[src/rtl/alu_pkg.sv]
`default_nettype none
// ============================================================================
//  alu_pkg
//  Shared ALU definitions: divider FSM state encoding, opcode constants and
//  the default datapath width.
//  Revision: 1.0 - initial release
// ============================================================================
package alu_pkg;

  // Default operand / result width for the ALU datapath
  localparam int DEFAULT_WIDTH = 32;

  // 5-bit opcode constants
  localparam logic [4:0] OP_ADD = 5'b00000;
  localparam logic [4:0] OP_SUB = 5'b00001;
  localparam logic [4:0] OP_MUL = 5'b01111;
  localparam logic [4:0] OP_DIV = 5'b10000;

  // Divider sequencer states
  typedef enum logic [1:0] {
    IDLE = 2'd0,
    ITER = 2'd1,
    FIX  = 2'd2,
    DONE = 2'd3
  } div_state_t;

endpackage
`default_nettype wire

[src/rtl/nr_div_step.sv]
`default_nettype none
// ============================================================================
//  nr_div_step
//  One radix-2 non-restoring division step (purely combinational): shift the
//  partial remainder left taking in the next dividend bit, then subtract the
//  divisor if the old remainder was non-negative, otherwise add it back.
//  Revision: 1.0 - initial release
// ============================================================================
module nr_div_step #(
  parameter int WIDTH = 32
) (
  input  logic [WIDTH:0]   rem_in,
  input  logic             shift_in,
  input  logic [WIDTH-1:0] divisor,
  output logic [WIDTH:0]   rem_out,
  output logic             q_bit
);

  logic [WIDTH:0] shifted;
  logic [WIDTH:0] dvsr_ext;

  // Shift-in plus conditional add/subtract; the quotient bit is set when the
  // new partial remainder stays non-negative.  Dropping the old sign bit in the
  // shift is safe: the true result always lies in the WIDTH+1 bit range.
  always_comb begin
    shifted  = {rem_in[WIDTH-1:0], shift_in};
    dvsr_ext = {1'b0, divisor};
    if (rem_in[WIDTH]) begin
      rem_out = shifted + dvsr_ext;
    end else begin
      rem_out = shifted - dvsr_ext;
    end
    q_bit = ~rem_out[WIDTH];
  end

endmodule
`default_nettype wire

[src/rtl/div_unit.sv]
`default_nettype none
// ============================================================================
//  div_unit
//  Signed WIDTH-bit sequential divider. Divides operand magnitudes with a
//  radix-2 non-restoring algorithm (one step per clock), restores the final
//  remainder and applies signs. Quotient on Clow, remainder on Chigh.
//  Revision: 1.0 - initial release
// ============================================================================
module div_unit
  import alu_pkg::*;
#(
  parameter int WIDTH = DEFAULT_WIDTH
) (
  input  logic             clock,
  input  logic             clear,
  input  logic             start,
  input  logic [WIDTH-1:0] A,
  input  logic [WIDTH-1:0] B,
  output logic [WIDTH-1:0] Chigh,
  output logic [WIDTH-1:0] Clow,
  output logic             busy,
  output logic             done,
  output logic             div_by_zero
);

  localparam int CNT_W = $clog2(WIDTH) + 1;
  localparam logic [CNT_W-1:0] LAST_ITER = CNT_W'(WIDTH - 1);
  localparam logic [WIDTH-1:0] ONE = {{(WIDTH-1){1'b0}}, 1'b1};

  div_state_t state, state_next;

  logic [CNT_W-1:0] iter_cnt;
  logic [WIDTH:0]   prem;        // signed partial remainder
  logic [WIDTH-1:0] quo;         // dividend magnitude shifting out, quotient shifting in
  logic [WIDTH-1:0] dvsr;        // divisor magnitude
  logic             neg_quo;
  logic             neg_rem;

  logic [WIDTH:0]   step_rem;
  logic             step_q;
  logic [WIDTH-1:0] a_mag;
  logic [WIDTH-1:0] b_mag;
  logic [WIDTH-1:0] rem_mag;
  logic             b_zero;
  logic             accept;

  nr_div_step #(
    .WIDTH(WIDTH)
  ) u_step (
    .rem_in  (prem),
    .shift_in(quo[WIDTH-1]),
    .divisor (dvsr),
    .rem_out (step_rem),
    .q_bit   (step_q)
  );

  // Operand magnitudes, divide-by-zero detect and final remainder restore
  always_comb begin
    a_mag   = A[WIDTH-1] ? (~A + ONE) : A;
    b_mag   = B[WIDTH-1] ? (~B + ONE) : B;
    b_zero  = (B == '0);
    accept  = (state == IDLE) && start;
    rem_mag = prem[WIDTH] ? (prem[WIDTH-1:0] + dvsr) : prem[WIDTH-1:0];
  end

  // FSM state register
  always_ff @(posedge clock or negedge clear) begin
    if (!clear) begin
      state <= IDLE;
    end else begin
      state <= state_next;
    end
  end

  // FSM next-state logic and status outputs
  always_comb begin
    state_next = state;
    busy       = (state != IDLE);
    done       = (state == DONE);
    case (state)
      IDLE: begin
        if (start) begin
          state_next = b_zero ? DONE : ITER;
        end
      end
      ITER: begin
        if (iter_cnt == LAST_ITER) begin
          state_next = FIX;
        end
      end
      FIX:     state_next = DONE;
      DONE:    state_next = IDLE;
      default: state_next = IDLE;
    endcase
  end

  // Datapath: operand latch, iteration, sign fix-up and result registers
  always_ff @(posedge clock or negedge clear) begin
    if (!clear) begin
      iter_cnt    <= '0;
      prem        <= '0;
      quo         <= '0;
      dvsr        <= '0;
      neg_quo     <= 1'b0;
      neg_rem     <= 1'b0;
      Chigh       <= '0;
      Clow        <= '0;
      div_by_zero <= 1'b0;
    end else begin
      if (accept) begin
        iter_cnt    <= '0;
        prem        <= '0;
        quo         <= a_mag;
        dvsr        <= b_mag;
        neg_quo     <= A[WIDTH-1] ^ B[WIDTH-1];
        neg_rem     <= A[WIDTH-1];
        div_by_zero <= b_zero;
        // Divide by zero completes directly: all-ones quotient, dividend as remainder
        if (b_zero) begin
          Clow  <= '1;
          Chigh <= A;
        end
      end else if (state == ITER) begin
        prem     <= step_rem;
        quo      <= {quo[WIDTH-2:0], step_q};
        iter_cnt <= iter_cnt + CNT_W'(1);
      end else if (state == FIX) begin
        Clow  <= neg_quo ? (~quo + ONE) : quo;
        Chigh <= neg_rem ? (~rem_mag + ONE) : rem_mag;
      end
    end
  end

endmodule
`default_nettype wire

[config.mk]
export PLATFORM = asap7
export DESIGN_NAME = div_unit
export DESIGN_NICKNAME = d
export VERILOG_FILES = /design/src/rtl/alu_pkg.sv /design/src/rtl/nr_div_step.sv /design/src/rtl/div_unit.sv
export SDC_FILE = /design/constraint.sdc
export NUM_CORES = 1
export LEC_CHECK = 0
export BUFFER_PORTS_ARGS = -buffer_cell BUFx2_ASAP7_75t_R
export CAP_MARGIN = 0
export CORE_MARGIN = 1
export CORE_UTILIZATION = 60
export CORNER = BC
export CTS_BUF_LIST = BUFx8_ASAP7_75t_R
export CTS_CLUSTER_SIZE = 20
export DETAILED_ROUTE_END_ITERATION = 16
export MAX_ROUTING_LAYER = M5
export PLACE_DENSITY_LB_ADDON = 0.1
export SLEW_MARGIN = 20
export SYNTH_ARGS = -nofsm -noshare
export SYNTH_HDL_FRONTEND = slang
export SYNTH_SLANG_ARGS = --single-unit
[constraint.sdc]
# times in ps, capacitances in fF
create_clock -name clock -period 780 [get_ports clock]
set_input_delay 117 -clock clock [delete_from_list [all_inputs] [get_ports clock]]
set_output_delay 117 -clock clock [all_outputs]
set_load 5 [all_outputs]
==> impl_metrics.ini <==
[drt]
wl_um = 6261
wl_per_cell_um = 2.573
antenna_left = 0
vias = 20600
first_iter_violations = 702
dr.pass1.iters = 4
drcViolationCount = 0
viasPerCell = 8.465

[clock_network]
cts_tree = built
clk_latency_ps = 51
cts_setup_buffers = 0
cts_buffer_depth = 2
h-tree-depth = 4
ctsResizeCount = 0
clkSinkCount = 172
numCtsBuffers = 17
hold_buffers = 0
clock_tree.root_cell = BUFx8
cts.reportedPaths.clkPinSlew_ps = 15

[sta]
slew_headroom = 0.3970
finalWorstSetupSlack_ps = 218.1
setup-violations-final = 0
finalMaxSlewViolations = 0
hold_viol = 0
fmax_mhz = 1780
skew_ps = 4.768
worst_pin_slew_ps = 193.0
setup_tns_ps = 0
rsz0062_at_grt = no
fin_crit_sh = 0.7203
period_minus_slack_ps = 561.9
hold_ws_ps = 38.43

[global_route]
grt_max_degree = 110
grt-ovfl-total = 0
grt_pass1_wl_um = 9525
grt_usage = 0.1806
grt_pass1_vias = 18080

[yosys]
ys_types = 40
synth-compound-area-share = 0.2735
yosys.area_share.simple = 0.2365
yosys_warnings = 1
synth_fa_ha_area_frac = 0.02122
synth_comb_area_leader = compound AO/OA/AOI/OAI gates
synth_async_sr_flop_share = 1.000
ys_ff_latch = 172
netlist_top_cells_count = 176 x XNOR2x2, 175 x AO21x1, 172 x DFFASRHQNx1
seq_area_frac_synth = 0.2446
synth_top_area_share = 0.2446
synth_area_leader_cell = DFFASRHQNx1
synth_cells = 2083
synth_xor_area_frac = 0.1558
syn_area_um2 = 266.6
synth.most_common_cell = XNOR2x2
synthFlopType = DFFASRHQNx1
synthTopCellsByArea = DFFASRHQNx1 24%, XNOR2x2 11%, AO21x1 5.7%
syn_area_per_cell_um2 = 0.1280

[floorplan]
coreArea_um2 = 436.7
dieArea_um2 = 532.6
initial_core_util = 0.6105
io_pins = 134
die-height_um = 23.08
num_rows = 77
fp.dieW_um = 23.08

[worst_setup_path]
r2r_start = dvsr[1]$_DFFE_PN0P_
cp.arrival_ps = 598
r2r_end = Chigh[30]$_DFFE_PN0P_
cp-startpoint = B[3]
worst-setup-path-type = input port to register
ff2ff_setup_slack_ps = 273
required_ps = 816
reg2reg_depth = 15
crit_path_start_kind = input port
worstPathMaxFanout = 33
cp-end-kind = register
crit_end = Chigh[8]$_DFFE_PN0P_

[placed_design]
place_ws_ps = 176.0
portBuffers = 133
post-dp-hpwl_um = 4730
globalplace.congestion = 0.6789

[min_path]
hp-start = Clow[17]$_DFFE_PN0P_
hold_class = register to register

[pwr]
totalPowerFinal_w = 0.004960
power-per-cell-area_mw_per_mm2 = 17490
peakVddDrop_v = 0.005270
p_leak_nw = 169.8

[final_layout]
n_antenna_cell = 0
area_delta_synth_final_pct = 6.393
fin_nets = 2335
drive_above_1_share = 0.4019
fin_util = 0.6495

[run]
max_cap_viol_count = 0

[run_status]
status = completed
-- kinds of logic after synthesis --
group / Yosys count
other: 1
buffers and inverters: 310
AOI/OAI and AO/OA: 625
adders and majority gates: 42
xor gates and xnor gates: 259
DFF: 172
and+or+nand+nor: 674
-- cell usage in the layout (no fill, tap or decap), drive strengths merged, types with 40 or more instances in the layout --
master     Yosys  routed
BUF          156     168
TIEHI          1     172
AND2         105     105
AND3          89      89
DFFASRHQN    172     172
NAND2        117     117
INV          154     165
XNOR2        176     176
NOR2          57      57
XOR2          83      83
MAJ           40      40
OR2           74      74
AND4          50      50
OR3           83      83
OA21         114     114
OAI21         47      47
OA211         87      87
AO21         175     175
-- how the worst min path moves through the flow --
stage	to	depth (start not counted)
after floorplan	Clow[11]$_DFFE_PN0P_	1
after global placement	Clow[11]$_DFFE_PN0P_	1
after detailed placement	Clow[24]$_DFFE_PN0P_	1
after CTS	Clow[24]$_DFFE_PN0P_	1
after global routing	Clow[18]$_DFFE_PN0P_	1
final	Clow[17]$_DFFE_PN0P_	1
-- state kept, by name (all words and copies together), names as in the netlist --
register	cells
neg_rem	1
dvsr	32
div_by_zero	1
prem	33
state	2
quo	32
neg_quo	1
Clow	32
iter_cnt	6
Chigh	32
-- final cells by class --
class                   instances  area (um2)
fillers                      2439       153.1
multi-input cells            1600       183.2
well taps                     154       4.491
clock buffers                  19       3.324
inverters                     154       6.751
flip-flops and latches        172       65.20
repair buffers                149       11.66
tie cells                     172       7.523
clock inverters                13       1.502
-- per-layer routing --
layer,GRT usage,vias to the layer above,wire (um)
M3,0.2957,1350,3201
M1,-,7598,-
M4,0.02269,99,667
M2,0.3295,11550,2272
M6,-,0,0
M7,-,-,0
M5,0.02414,0,120
-- through the flow --
step           cells  instance area [um2]
3_5_place_dp    2400                278.5
5_1_grt         2433                283.7
3_3_place_gp    2398                278.1
4_1_cts         2432                283.3
2_1_floorplan   2254                274.1
6_report        2433                283.7
-- worst max-delay path, cell delays in order --
cell	delay, ps
BUFx2	15
OR5x1	44
OR4x1	39
OR5x1	47
OR4x1	39
OR4x1	46
OR3x1	31
OR2x2	24
OR3x1	31
NOR2x1	19
AO21x1	80
OA211x2	35
AO21x1	12
-- where the power goes --
group	internal, W	switching (W)	total [W]
Sequential	0.000591	0.000369	0.000961
Combinational	0.00200	0.00174	0.00374
Clock	0.000120	0.000136	0.000255
(Power assumes the default switching activity.)
